--- src/rtl/alu_pkg.sv ---
// alu_pkg
// Shared definitions for the multicycle control unit:
//   - alu_ctrl_e   : ALU operation codes driven on CONTROL
//   - state_e      : control FSM states
//   - OP_*         : legal major opcodes (instruction bits [6:0])
//   - opcode_legal : opcode / branch-funct3 legality test used in DECODE
package alu_pkg;

  // Codes 1011 and 1111 are deliberately absent so they can never be issued.
  typedef enum logic [3:0] {
    ALU_ADD  = 4'b0000,
    ALU_OR   = 4'b0001,
    ALU_AND  = 4'b0010,
    ALU_SLT  = 4'b0100,
    ALU_SUB  = 4'b0111,
    ALU_SLL  = 4'b1000,
    ALU_XOR  = 4'b1001,
    ALU_SRL  = 4'b1010,
    ALU_SLTU = 4'b1100,
    ALU_SRA  = 4'b1110
  } alu_ctrl_e;

  typedef enum logic [2:0] {
    FETCH,
    DECODE,
    EXEC,
    MEM,
    WB
  } state_e;

  localparam logic [6:0] OP_R      = 7'b0110011;
  localparam logic [6:0] OP_I      = 7'b0010011;
  localparam logic [6:0] OP_LOAD   = 7'b0000011;
  localparam logic [6:0] OP_STORE  = 7'b0100011;
  localparam logic [6:0] OP_BRANCH = 7'b1100011;
  localparam logic [6:0] OP_JAL    = 7'b1101111;

  // Branch funct3 010/011 have no defined comparison and are rejected.
  function automatic logic opcode_legal(input logic [6:0] op, input logic [2:0] f3);
    logic legal;
    case (op)
      OP_R, OP_I, OP_LOAD, OP_STORE, OP_JAL: legal = 1'b1;
      OP_BRANCH:                              legal = (f3[2:1] != 2'b01);
      default:                                legal = 1'b0;
    endcase
    return legal;
  endfunction

endpackage

--- src/rtl/decodificador_alu.sv ---
// decodificador_alu
// Combinational funct3/funct7 to ALU-operation mapping for R and I-ALU
// instructions.
// Ports:
//   funct3   in  3  instruction bits [14:12]
//   funct7_5 in  1  instruction bit 30 (selects SUB / SRA)
//   is_r     in  1  instruction is register-register (only then may 000 be SUB)
//   control  out 4  ALU operation code
module decodificador_alu
  import alu_pkg::*;
(
  input  logic      [2:0] funct3,
  input  logic            funct7_5,
  input  logic            is_r,
  output alu_ctrl_e       control
);

  always_comb begin
    control = ALU_ADD;
    case (funct3)
      3'b000:  control = (is_r && funct7_5) ? ALU_SUB : ALU_ADD;
      3'b001:  control = ALU_SLL;
      3'b010:  control = ALU_SLT;
      3'b011:  control = ALU_SLTU;
      3'b100:  control = ALU_XOR;
      // Bit 30 selects arithmetic shift for both srai and sra.
      3'b101:  control = funct7_5 ? ALU_SRA : ALU_SRL;
      3'b110:  control = ALU_OR;
      default: control = ALU_AND;
    endcase
  end

endmodule

--- src/rtl/unidad_control_multiciclo.sv ---
// unidad_control_multiciclo
// Five-state (FETCH, DECODE, EXEC, MEM, WB) control unit for a multicycle
// RV32I-subset datapath (R, I-ALU, LOAD, STORE, BRANCH, JAL).
// Ports:
//   CLK        in   1     system clock, rising edge
//   RST_N      in   1     asynchronous active-low reset
//   INSTR      in   size  instruction-memory read data
//   MEM_READY  in   1     memory access completes this cycle
//   ZERO       in   1     ALU zero flag
//   CONTROL    out  4     ALU operation code
//   ALU_SRC_A  out  2     00=rs1, 01=PC, 10=OLDPC
//   ALU_SRC_B  out  2     00=rs2, 01=imm, 10=constant 4
//   IR_WRITE, PC_WRITE, MEM_REQ, MEM_WE, REG_WRITE  out 1  strobes
//   PC_SRC     out  1     0=ALU result, 1=ALUOut register
//   WB_SEL     out  2     00=ALUOut, 01=memory data, 10=PC+4
//   ILLEGAL    out  1     one-cycle pulse on an undecodable instruction
module unidad_control_multiciclo
  import alu_pkg::*;
#(
  parameter int size = 32
) (
  input  logic            CLK,
  input  logic            RST_N,
  input  logic [size-1:0] INSTR,
  input  logic            MEM_READY,
  input  logic            ZERO,
  output logic [3:0]      CONTROL,
  output logic [1:0]      ALU_SRC_A,
  output logic [1:0]      ALU_SRC_B,
  output logic            IR_WRITE,
  output logic            PC_WRITE,
  output logic            MEM_REQ,
  output logic            MEM_WE,
  output logic            REG_WRITE,
  output logic            PC_SRC,
  output logic [1:0]      WB_SEL,
  output logic            ILLEGAL
);

  state_e          state_reg, state_next;
  logic [size-1:0] ir_reg;

  logic [6:0] opcode;
  logic [2:0] funct3;
  logic       funct7_5;
  alu_ctrl_e  alu_op;

  assign opcode   = ir_reg[6:0];
  assign funct3   = ir_reg[14:12];
  assign funct7_5 = ir_reg[30];

  // Register/immediate fields are consumed by the datapath, not here.
  logic unused_ir;
  assign unused_ir = ^{ir_reg[size-1:31], ir_reg[29:15], ir_reg[11:7]};

  decodificador_alu u_decodificador_alu (
    .funct3   (funct3),
    .funct7_5 (funct7_5),
    .is_r     (opcode == OP_R),
    .control  (alu_op)
  );

  // Raw decode before the reset gate.
  alu_ctrl_e  control_c;
  logic [1:0] src_a_c, src_b_c, wb_sel_c;
  logic       ir_write_c, pc_write_c, mem_req_c, mem_we_c;
  logic       reg_write_c, pc_src_c, illegal_c;
  logic       branch_taken;
  alu_ctrl_e  branch_op;

  always_ff @(posedge CLK or negedge RST_N) begin
    if (!RST_N) begin
      state_reg <= FETCH;
      ir_reg    <= '0;
    end else begin
      state_reg <= state_next;
      if (ir_write_c) ir_reg <= INSTR;
    end
  end

  // Branch comparison: SUB gives equality via ZERO, SLT/SLTU give 1 (ZERO=0)
  // when rs1 < rs2.
  always_comb begin
    branch_op    = ALU_ADD;
    branch_taken = 1'b0;
    case (funct3)
      3'b000: begin branch_op = ALU_SUB;  branch_taken = ZERO;  end
      3'b001: begin branch_op = ALU_SUB;  branch_taken = !ZERO; end
      3'b100: begin branch_op = ALU_SLT;  branch_taken = !ZERO; end
      3'b101: begin branch_op = ALU_SLT;  branch_taken = ZERO;  end
      3'b110: begin branch_op = ALU_SLTU; branch_taken = !ZERO; end
      3'b111: begin branch_op = ALU_SLTU; branch_taken = ZERO;  end
      default: ;
    endcase
  end

  always_comb begin
    state_next  = state_reg;
    control_c   = ALU_ADD;
    src_a_c     = 2'b00;
    src_b_c     = 2'b00;
    wb_sel_c    = 2'b00;
    ir_write_c  = 1'b0;
    pc_write_c  = 1'b0;
    mem_req_c   = 1'b0;
    mem_we_c    = 1'b0;
    reg_write_c = 1'b0;
    pc_src_c    = 1'b0;
    illegal_c   = 1'b0;

    case (state_reg)
      FETCH: begin
        mem_req_c = 1'b1;
        src_a_c   = 2'b01;
        src_b_c   = 2'b10;
        if (MEM_READY) begin
          ir_write_c = 1'b1;
          pc_write_c = 1'b1;
          state_next = DECODE;
        end
      end

      DECODE: begin
        if (opcode_legal(opcode, funct3)) begin
          // Precompute OLDPC+imm into ALUOut for branches and JAL.
          src_a_c    = 2'b10;
          src_b_c    = 2'b01;
          state_next = EXEC;
        end else begin
          illegal_c  = 1'b1;
          state_next = FETCH;
        end
      end

      EXEC: begin
        state_next = FETCH;
        case (opcode)
          OP_R: begin
            control_c  = alu_op;
            state_next = WB;
          end
          OP_I: begin
            control_c  = alu_op;
            src_b_c    = 2'b01;
            state_next = WB;
          end
          OP_LOAD, OP_STORE: begin
            src_b_c    = 2'b01;
            state_next = MEM;
          end
          OP_BRANCH: begin
            control_c  = branch_op;
            pc_write_c = branch_taken;
            pc_src_c   = branch_taken;
          end
          OP_JAL: begin
            pc_write_c  = 1'b1;
            pc_src_c    = 1'b1;
            reg_write_c = 1'b1;
            wb_sel_c    = 2'b10;
          end
          default: ;
        endcase
      end

      MEM: begin
        mem_req_c = 1'b1;
        mem_we_c  = (opcode == OP_STORE);
        if (MEM_READY) state_next = (opcode == OP_LOAD) ? WB : FETCH;
      end

      WB: begin
        reg_write_c = 1'b1;
        wb_sel_c    = (opcode == OP_LOAD) ? 2'b01 : 2'b00;
        state_next  = FETCH;
      end

      default: state_next = FETCH;
    endcase
  end

  // The state register alone cannot silence FETCH's MEM_REQ while RST_N is
  // low, so every output is also gated by RST_N to quiet the bus at once.
  assign CONTROL   = RST_N ? control_c   : ALU_ADD;
  assign ALU_SRC_A = RST_N ? src_a_c     : 2'b00;
  assign ALU_SRC_B = RST_N ? src_b_c     : 2'b00;
  assign WB_SEL    = RST_N ? wb_sel_c    : 2'b00;
  assign IR_WRITE  = RST_N & ir_write_c;
  assign PC_WRITE  = RST_N & pc_write_c;
  assign MEM_REQ   = RST_N & mem_req_c;
  assign MEM_WE    = RST_N & mem_we_c;
  assign REG_WRITE = RST_N & reg_write_c;
  assign PC_SRC    = RST_N & pc_src_c;
  assign ILLEGAL   = RST_N & illegal_c;

endmodule

--- config.mk ---
export PLATFORM = asap7
export DESIGN_NAME = unidad_control_multiciclo
export DESIGN_NICKNAME = d
export VERILOG_FILES = /design/src/rtl/alu_pkg.sv /design/src/rtl/decodificador_alu.sv /design/src/rtl/unidad_control_multiciclo.sv
export SDC_FILE = /design/constraint.sdc
export NUM_CORES = 1
export LEC_CHECK = 0
export ABC_AREA = 0
export BUFFER_PORTS_ARGS = -buffer_cell BUFx2_ASAP7_75t_R
export CORE_MARGIN = 1.5
export CORE_UTILIZATION = 49
export CORNER = BC
export DETAILED_ROUTE_END_ITERATION = 12
export PLACE_DENSITY = 0.88
export RECOVER_POWER = 100
export SKIP_CTS_REPAIR_TIMING = 1
export SLEW_MARGIN = 5
export SYNTH_ARGS = -nofsm -noshare
export SYNTH_HDL_FRONTEND = slang
export SYNTH_HIERARCHICAL = 1
export SYNTH_MINIMUM_KEEP_SIZE = 0
export SYNTH_SLANG_ARGS = --single-unit
export TNS_END_PERCENT = 50
--- constraint.sdc ---
# times in ps, capacitances in fF
create_clock -name CLK -period 240 [get_ports CLK]
set_clock_uncertainty 10 [all_clocks]
set_input_delay 24 -clock CLK [delete_from_list [all_inputs] [get_ports CLK]]
set_output_delay 24 -clock CLK [all_outputs]
set_load 2 [all_outputs]
======== Yosys cells after proc, flatten, opt, wreduce, memory -nomap -nowiden ========
Cells that the tools add are included.
word-level totals
  bits in registers ....................... 34
  input bits .............................. 36
  output and inout port bits .............. 17
operators by class
  reduce and logical (&&, ||, !) cells .... 15
  equality and inequality tests ........... 20
  muxes and demuxes ....................... 38
  bitwise gates (word level) .............. 7
operators by type and width
  operator                                                          number
  4-bit case mux with 7 select lines                                1
  3-bit == test (second input constant)                             5
  3-bit two-way mux                                                 5
  7-bit by 6-bit == test with 1-bit output (second input constant)  2
  7-bit == test (second input constant)                             2
  3-bit by 2-bit == test with 1-bit output (second input constant)  4
  1-bit two-way mux                                                 12
  2-bit two-way mux                                                 6
  3-bit case mux with 4 select lines                                1
  4-bit case mux with 3 select lines                                1
  2-bit OR reduction                                                6
  1-bit case mux with 2 select lines                                5
  3-bit OR reduction                                                3
  4-bit two-way mux                                                 2
  2-bit case mux with 2 select lines                                2
  4-bit case mux with 2 select lines                                1
  1-bit AND                                                         7
  7-bit by 2-bit == test with 1-bit output (second input constant)  1
  7-bit by 5-bit == test with 1-bit output (second input constant)  1
  3-bit by 1-bit == test with 1-bit output (second input constant)  2
  3-bit zero test                                                   2
  2-bit case mux with 3 select lines                                1
  3-bit case mux with 2 select lines                                1
  5-bit OR reduction                                                1
  5 further kinds                                                   6

======== Depth between registers and ports, before layout ========
Gate-level depths: netlist of the first run.
  word-level depth ........................ 7
  gate-level depth with buffers ........... 7
  depth with buffers taken out ............ 7

======== Modules after synthesis ========
Netlist of the first run, hierarchy kept.
modules (own cells, without submodules)
  module                     instances  area each (µm²)  cells an instance  sequential area each (µm²)
  unidad_control_multiciclo  1          14.697           115                5.307
  decodificador_alu          1          1.108            12                 0.000

======== Worst setup path after synthesis of the first run ========
OpenSTA, ideal clock, no wires.
  path type ............................... reg2out
  start ................................... register ir_reg[1]
  end ..................................... output port CONTROL[2]
  arrival time ............................ 180.7 ps
  stages on the path, launching flop included .. 8
  setup slack ............................. 25.3 ps
  path buffers ............................ 0
  required time ........................... 206.0 ps
  cell sequence ........................... DFFASRHQNx1 > NOR2x2 > AND4x2 > AND3x1 > AO22x2 > AO22x2 > AO32x1 > AND2x2
between the ends
  cells in the longest elaborated chain, start to end .. 7
  elaborated cells on any way between the ends .. 10
ends and longest elaborated chain
  item                                      line                              RTL
  from (decl)                               unidad_control_multiciclo.sv:41   logic [size-1:0] ir_reg;
  from (signal assigned)                    unidad_control_multiciclo.sv:74   ir_reg <= '0;
  from (signal assigned)                    unidad_control_multiciclo.sv:77   if (ir_write_c) ir_reg <= INSTR;
  7-bit by 6-bit == test with 1-bit output  unidad_control_multiciclo.sv:59   .is_r (opcode == OP_R),
  1-bit logical AND                         decodificador_alu.sv:21           3'b000: control = (is_r && funct7_5) ? ALU_SUB : ALU_ADD;
  3-bit two-way mux                         decodificador_alu.sv:21
  4-bit case mux with 7 select lines        decodificador_alu.sv:20           case (funct3)
  named net alu_op[2]                       unidad_control_multiciclo.sv:46   alu_ctrl_e alu_op;
  4-bit case mux with 2 select lines        unidad_control_multiciclo.sv:137  case (opcode)
  4-bit two-way mux                         unidad_control_multiciclo.sv:111  case (state_reg)
  4-bit two-way mux                         unidad_control_multiciclo.sv:184  assign CONTROL = RST_N ? control_c : ALU_ADD;
  to (decl)                                 unidad_control_multiciclo.sv:27   output logic [3:0] CONTROL,
The timed path passes the listed nets, and every way through them passes these cells.

======== Worst setup path after layout of the first run ========
Ends and elaborated chain as after synthesis.

==> results of run 1 <==
==> cell type report <==
class | instances | area [um2] | area share (%)
Tie cell | 14 | 0.612 | 2.86
Clock buffer | 3 | 0.219 | 1.02
Multi-Input combinational cell | 89 | 8.92 | 41.7
Inverter | 16 | 0.802 | 3.75
Tap cell | 40 | 1.17 | 5.46
Timing Repair Buffer | 57 | 4.34 | 20.3
Sequential cell | 14 | 5.31 | 24.8
==> cells by family (layout without fill, tap and decap cells) <==
group | Yosys count | in the layout | share of synthesized area [%]
other | 1 | 14 | 0.277
DFF | 14 | 14 | 33.6
and+or+nand+nor | 58 | 58 | 36.1
AOI/OAI and AO/OA | 29 | 29 | 18.9
xor gates and xnor gates | 2 | 2 | 2.21
buffers and inverters | 23 | 76 | 8.95
==> through the flow <==
step                      std cells  hold WS [ps]  util (%)  setup TNS, ps  total power [mW]
final                           233          6.43      70.5          -48.2             0.306
after detailed placement        212          18.5      65.6              0             0.252
after CTS                       215         -16.3      66.3          -76.3             0.293
after global routing            233          5.52      70.5           -110             0.316
after global placement          212          18.7      65.6              0             0.248
after floorplan                 140         -2.90         -              0             0.225
==> per-layer routing <==
metal	routed length, um	track usage, %	vias up
M7	0	0	-
M4	31	2.40	12
M2	126	10.6	715
M5	10	2.16	0
M3	171	9.60	92
M6	0	0	0
M1	-	-	548
==> tightest hold or removal path: stages <==
cell	delay, ps
BUFx2	10
BUFx2	12
AO21x1	14
==> worst max-delay path by stage <==
stage / endpoint / slack, ps / cells past startpoint
final: CONTROL[2] / -14 / 8
after floorplan: CONTROL[2] / 25 / 7
after CTS: CONTROL[2] / -20 / 8
after detailed placement: CONTROL[2] / 15 / 8
after global routing: CONTROL[2] / -21 / 8
after global placement: CONTROL[2] / 17 / 8
==> cells in the final DEF (no fill, tap or decap), types with 4 or more instances in the layout <==
| cell type | Yosys | final |
|---|---|---|
| AO21x1 | 16 | 16 |
| DFFASRHQNx1 | 14 | 14 |
| AND2x2 | 9 | 11 |
| AND3x1 | 8 | 8 |
| BUFx2 | 4 | 47 |
| BUFx3 | 2 | 13 |
| AND4x1 | 6 | 6 |
| NOR2x1 | 14 | 14 |
| TIEHIx1 | 1 | 14 |
| NAND2x1 | 6 | 6 |
| INVx1 | 13 | 13 |
| OA211x2 | 4 | 4 |
==> where the power goes <==
part           internal (mW)  switching [mW]
clock network         0.0170          0.0258
logic                 0.0752          0.0760
registers             0.0930          0.0190
total                  0.185           0.121
==> impl_metrics.py, run 1 <==
metrics = {
    "run_status": {
        "run_status": "finished, violations left",
        "failed_checks": "negative setup slack",
    },
    "global_route": {
        "grt_pass1_wl_um": 515,
        "globalRouteOverflowTotal": 0,
        "grt_pass1_vias": 1207,
        "grt_max_degree": 23,
        "grt_use_total_pct": 5.03,
    },
    "setup_path": {
        "cp-start-kind": "flop",
        "rr_endpoint": "ir_reg[13]$_DFFE_PN0P_",
        "crit_type": "reg2out",
        "crit_buf_inv": 1,
        "cp_cell_sequence": "NOR2x2 > AND4x2 > AND3x1 > AO22x2 > AO22x2 > AO32x1 > AND2x2 > BUFx3",
        "endpoint_kind": "output pin",
        "crit_family": "simple AND/OR/NAND/NOR gates",
        "timing.critical_path.mode_cell": "AO22x2",
        "rrSetupSlack_ps": 42,
        "startpoint": "ir_reg[1]$_DFFE_PN0P_",
        "slowest_delay_ps": 52,
        "cpMaxStageDelayCell": "DFFASRHQNx1",
        "r2r_cells": 5,
        "arrival_ps": 220,
        "r2r_start": "state_reg[1]$_DFFE_PN0P_",
        "worstPathRequired_ps": 206,
        "crit_fanout": 2,
    },
    "routing": {
        "drt_wl_total_um": 340,
        "drt-pass1-iter-count": 4,
        "drt_iter0_markers": 29,
        "drc": 0,
        "wl_per_cell_um": 1.46,
        "routed_via_density": 5.87,
        "ant_nets": 0,
        "num_vias": 1367,
    },
    "layout": {
        "final_nets": 231,
        "drive_above_1_share_pct": 47.2,
        "syn2layout_area_growth_pct": 35.2,
        "largest_register_ffs": 11,
        "n_fill_cell": 162,
        "design_area_um2": 21.4,
        "antenna_cells": 0,
    },
    "yosys": {
        "syn_area_per_cell_um2": 0.124,
        "synth_flop_cell": "DFFASRHQNx1",
        "syn-cell-area_um2": 15.8,
        "yosysMostFrequentCell": "AO21x1",
        "synth_top_area_share_pct": 33.6,
        "synth_top_cell_by_area": "DFFASRHQNx1",
        "synth_common_cells": "AO21x1 (16), DFFASRHQNx1 (14), NOR2x1 (14)",
        "synth_seq_area_share_pct": 33.6,
        "async_reset_ff_share_pct": 100,
        "synthCells": 127,
        "ys_top_cells_by_area": "DFFASRHQNx1 (34%), AO21x1 (8.9%), NOR2x1 (7.7%), AND2x2 (5.0%), AND3x1 (4.4%)",
        "synth_cell_types": 30,
        "ys.warnings.count": 33,
        "synth_seq_cells": 14,
    },
    "worst_hold_path": {
        "hold_depth": 3,
        "hold_start": "INSTR[2]",
        "holdPathEnd": "ir_reg[2]$_DFFE_PN0P_",
        "hold_class": "in2reg",
    },
    "pwr": {
        "irDropWorstVdd_mv": 5.79,
        "power_density_nw_per_um2": 14300,
        "p_leak_nw": 11.9,
    },
    "clock_tree": {
        "insertion_delay_ps": 30,
        "cts_buffers": 3,
        "clock-sinks": 14,
        "clkTransAtPathRegs_ps": 17,
        "cts_tree": "built",
        "cts_buffer_depth": 2,
        "cts-root-buf": "BUFx2",
        "cts_max_level": 1,
    },
    "sta": {
        "layout_setup_ws_ps": -14.0,
        "final.min_clock_period_ps": 254,
        "slew_viol_final": 0,
        "hold_violations": 0,
        "worst_slew_pin_slew_ps": 73.8,
        "setup_viol": 7,
        "max_freq_mhz": 3940,
        "rsz0062_at_grt": "true",
        "slew_headroom_pct": 76.9,
        "finalCritPeriodShare_pct": 106,
    },
    "place": {
        "pre_cts_slack_ps": 15.4,
        "dpl.hpwl_um": 269,
        "gp_congestion": 0.484,
        "placed_area_um2": 19.9,
        "numPortBuffers": 31,
    },
    "die": {
        "dieArea_um2": 75.3,
        "rows": 20,
        "dieHeight_um": 8.68,
        "chipWidth_um": 8.68,
        "core_um2": 30.3,
        "ios": 53,
        "initial_utilization_pct": 52.1,
    },
    "flow_run": {
        "cap_violations": 0,
    },
}
Note: power is estimated with default switching activity, not from simulation.
==> run 2, diff against run 1 <==
- CORE_UTILIZATION: 49 -> 53
- PLACE_DENSITY: 0.88 -> 0.95
- clock period: 240 -> 300 ps (I/O delays scaled with it)
==> impl_metrics.py, run 2 (synthesis gave the netlist of run 1 again) <==
metrics = {
    "sta": {
        "hold_violations": 0,
        "rsz0062_at_grt": "false",
        "fin_tns_setup_ps": 0,
        "worst_slew_pin_slew_ps": 74.0,
        "slew_headroom_pct": 76.9,
        "finalCritPeriodShare_pct": 92.7,
        "final.min_clock_period_ps": 278,
        "max_freq_mhz": 3600,
        "fin_hold_ws_ps": 1.65,
        "slew_viol_final": 0,
        "setup_viol": 0,
    },
    "die": {
        "core_um2": 27.7,
        "dieArea_um2": 71.6,
        "initial_utilization_pct": 57.1,
        "rows": 19,
        "dieHeight_um": 8.46,
        "chipWidth_um": 8.46,
        "ios": 53,
    },
    "layout": {
        "antenna_cells": 0,
        "largest_register_ffs": 11,
        "drive_above_1_share_pct": 41.3,
        "final_common_cell": "BUFx2",
        "layout_common_cells": "BUFx2 (46), AO21x1 (16)",
        "n_fill_cell": 151,
        "multi_input_area_um2": 8.84,
        "final-instance-count-excl-fill": 217,
        "final_nets": 217,
        "ff_latch_area_um2": 5.31,
        "syn2layout_area_growth_pct": 26.5,
    },
    "routing": {
        "wl_per_cell_um": 1.46,
        "routed_via_density": 5.72,
        "drt_iter0_markers": 32,
        "drt-pass1-iter-count": 2,
        "ant_nets": 0,
        "drt_wl_total_um": 316,
        "drc": 0,
        "num_vias": 1242,
    },
    "setup_path": {
        "timing.critical_path.mode_cell": "AO22x2",
        "startpoint": "ir_reg[1]$_DFFE_PN0P_",
        "endpoint": "CONTROL[2]",
        "r2r_start": "state_reg[0]$_DFFE_PN0P_",
        "endpoint_kind": "output pin",
        "cp_cell_sequence": "NOR2x2 > AND4x1 > AND3x1 > AO22x2 > AO22x2 > AO32x1 > AND2x2 > BUFx2",
        "cpMaxStageDelayCell": "DFFASRHQNx1",
        "worst-path-stages": 8,
        "arrival_ps": 238,
        "slowest_delay_ps": 52,
        "crit_fanout": 7,
        "crit_type": "reg2out",
        "crit_family": "simple AND/OR/NAND/NOR gates",
        "worstPathRequired_ps": 260,
        "r2r_cells": 5,
        "rr_endpoint": "ir_reg[2]$_DFFE_PN0P_",
        "crit_buf_inv": 1,
        "rrSetupSlack_ps": 93,
        "cp-start-kind": "flop",
    },
    "worst_hold_path": {
        "hold_class": "in2reg",
        "hold_depth": 2,
    },
    "pwr": {
        "p_leak_nw": 10.4,
        "irDropWorstVdd_mv": 5.62,
        "total_power_mw": 0.228,
        "power_density_nw_per_um2": 11400,
    },
    "clock_tree": {
        "cts_buffers": 3,
        "cts_buffer_depth": 2,
        "cts_tree": "built",
        "clkTransAtPathRegs_ps": 17,
        "cts_max_level": 1,
        "cts-root-buf": "BUFx2",
        "clock-sinks": 14,
        "insertion_delay_ps": 30,
    },
    "flow_run": {
        "cap_violations": 0,
    },
    "run_status": {
        "run_status": "completed",
    },
    "global_route": {
        "grt_use_total_pct": 5.53,
        "grt_max_degree": 24,
        "grt_pass1_vias": 1247,
        "globalRouteOverflowTotal": 0,
        "grt_pass1_wl_um": 518,
    },
    "place": {
        "numPortBuffers": 31,
        "gp_congestion": 0.493,
        "dpl.hpwl_um": 260,
        "dp.cells": 203,
    },
}
## run 2: changes by cell type in the layout (fill, tap and decap cells not counted), sizes merged
| cell | change |
|---|---|
| BUF | -14 |
## run 2: cell type report
cell class,count,area share (%)
Clock buffer,3,1.09
Timing Repair Buffer,43,15.7
Inverter,16,3.87
Tie cell,14,3.06
Multi-Input combinational cell,89,44.2
Sequential cell,14,26.5
Tap cell,38,5.54
## run 2: worst min path at each step
stage / startpoint / end
finish: INSTR[3] / ir_reg[3]$_DFFE_PN0P_
global route: INSTR[3] / ir_reg[3]$_DFFE_PN0P_
global placement: RST_N / ir_reg[2]$_DFFE_PN0P_
CTS: RST_N / ir_reg[1]$_DFFE_PN0P_
detailed placement: RST_N / ir_reg[1]$_DFFE_PN0P_
floorplan: RST_N / ir_reg[0]$_DFFE_PN0P_
## run 2: through the flow
step                      util, %  area [um2]  worst slack, ps
after global placement       69.4        19.2             61.3
after global routing         72.2        20.0             15.2
after floorplan                 -        16.4             79.3
after CTS                    70.2        19.4             23.9
final                        72.2        20.0             21.9
after detailed placement     69.4        19.2             60.1
## run 2: routing by layer
layer / vias to the layer above / GRT usage (%) / wire (um)
M1: 521 / - / -
M2: 656 / 11.3 / 119
M3: 53 / 11.3 / 161
M4: 12 / 2.78 / 25
M5: 0 / 1.68 / 9
M6: 0 / 0 / 0
M7: - / 0 / 0
## run 2: power by group
group	internal, mW	switching [mW]
Clock	0.0136	0.0207
Combinational	0.0487	0.0488
Sequential	0.0745	0.0221
Total	0.137	0.0916
==> run 3, diff against run 2 <==
- CORE_ASPECT_RATIO: default -> 0.6
- clock period: 300 -> 360 ps (I/O delays scaled with it)
==> impl_metrics.py, run 3 (synthesis gave the netlist of run 1 again) <==
metrics = {
    "run_status": {
        "run_status": "completed",
    },
    "routing": {
        "m3RoutedLength_um": 142,
        "drt-pass1-iter-count": 3,
        "wl_m2_um": 116,
        "wl_m4_um": 44,
        "top_layer": "M5",
        "ant_nets": 0,
        "drc": 0,
        "drt_wl_total_um": 322,
        "wl_per_cell_um": 1.63,
        "routed_via_density": 6.46,
        "drt_iter0_markers": 31,
        "num_vias": 1279,
    },
    "pwr": {
        "p_seq_share_pct": 42.7,
        "switchingPower_mw": 0.0773,
        "p_leak_nw": 9.95,
        "power_density_nw_per_um2": 9990,
        "irDropWorstVdd_mv": 1.96,
        "switching_share_pct": 40.8,
        "power_frac_clock_pct": 15.3,
        "pwr-share-comb_pct": 42.1,
        "p_int_mw": 0.112,
    },
    "setup_path": {
        "startpoint": "state_reg[0]$_DFFE_PN0P_",
        "worstPathRequired_ps": 314,
        "crit_type": "reg2out",
        "arrival_ps": 247,
        "rr_endpoint": "state_reg[1]$_DFFE_PN0P_",
        "rrSetupSlack_ps": 152,
        "r2r_cells": 5,
        "crit_fanout": 23,
        "r2r_start": "ir_reg[14]$_DFFE_PN0P_",
        "cp-start-kind": "flop",
        "endpoint_kind": "output pin",
    },
    "sta": {
        "slew_viol_final": 0,
        "slew_headroom_pct": 76.8,
        "setup_viol": 0,
        "rsz0062_at_grt": "false",
        "hold_violations": 0,
        "fin_tns_setup_ps": 0,
        "worst_slew_pin_slew_ps": 74.2,
        "max_freq_mhz": 3420,
        "finalCritPeriodShare_pct": 81.3,
        "final.min_clock_period_ps": 293,
    },
    "die": {
        "dieHeight_um": 7.23,
        "ios": 53,
        "dieArea_um2": 72.6,
        "chipWidth_um": 10.0,
        "rows": 15,
        "initial_utilization_pct": 55.6,
        "core_um2": 28.4,
    },
    "clock_tree": {
        "cts_buffers": 3,
        "cts_tree": "built",
        "cts_max_level": 1,
        "cts-root-buf": "BUFx2",
        "insertion_delay_ps": 30,
        "cts_buffer_depth": 2,
        "clkTransAtPathRegs_ps": 17,
        "clock-sinks": 14,
    },
    "global_route": {
        "grt_pass1_vias": 1164,
        "grt_max_degree": 24,
        "grt_use_total_pct": 5.60,
        "grt_pass1_wl_um": 528,
        "globalRouteOverflowTotal": 0,
    },
    "place": {
        "gp_congestion": 0.490,
        "numPortBuffers": 31,
        "dpl.hpwl_um": 265,
        "dp.cells": 195,
    },
    "layout": {
        "final_common_cell": "BUFx2",
        "largest_register_ffs": 11,
        "antenna_cells": 0,
        "layout_common_cells": "BUFx2 (35), AO21x1 (16)",
        "final-instance-count-excl-fill": 198,
        "final_nets": 206,
        "syn2layout_area_growth_pct": 19.9,
        "drive_above_1_share_pct": 37.5,
    },
    "worst_hold_path": {
        "hold_class": "in2async",
    },
    "flow_run": {
        "cap_violations": 0,
    },
}
-- run 3: changes by cell type in the layout (fill, tap and decap cells not counted) --
cell and delta:
BUFx2 -11
-- run 3: worst max-delay path by stage --
stage                       to  slack, ps  cells past startpoint
finish                PC_WRITE         67                      6
global route          PC_WRITE         62                      6
floorplan           CONTROL[2]        133                      7
global placement    CONTROL[2]        115                      8
detailed placement  CONTROL[2]        114                      8
CTS                 CONTROL[2]         78                      8
-- run 3: through the flow --
step	util (%)	instance area, um2	hold slack (ps)	setup slack, ps	total power [mW]
final	66.7	19.0	1.83	67.2	0.189
after floorplan	-	16.4	9.10	133	0.150
after global routing	66.7	19.0	1.23	62.5	0.195
after global placement	66.8	19.0	35.0	115	0.160
after CTS	67.5	19.2	1.97	78.0	0.191
after detailed placement	66.8	19.0	35.2	114	0.163
-- run 3: layer usage --
metal	up-vias	global-route usage, %
M1	498	-
M2	652	12.8
M3	109	10.6
M4	20	2.01
M5	0	1.94
M6	0	0
M7	-	0
-- run 3: area by class of cell --
cell class	instances	area [um2]
tie	14	0.612
fill	159	9.48
timing repair buffer	32	2.33
inverter	16	0.773
sequential	14	5.31
tap	30	0.875
clock buffer	3	0.219
multi-input combinational	89	8.84
-- run 3: power groups by stage --
| stage | combinational, mW | clock (mW) | sequential, mW |
|---|---|---|---|
| final | 0.0796 | 0.0289 | 0.0808 |
| after global routing | 0.0830 | 0.0308 | 0.0816 |
| after CTS | 0.0807 | 0.0290 | 0.0812 |
| after detailed placement | 0.0804 | 0 | 0.0824 |
| after global placement | 0.0784 | 0 | 0.0820 |
| after floorplan | 0.0721 | 0 | 0.0778 |
-- run 3: worst max-delay path, stage by stage, from the launching register on --
cell,delay [ps]
DFFASRHQNx1,70
AND2x2,29
AND3x1,12
BUFx2,38
AND2x2,27
OR2x4,22
BUFx2,15
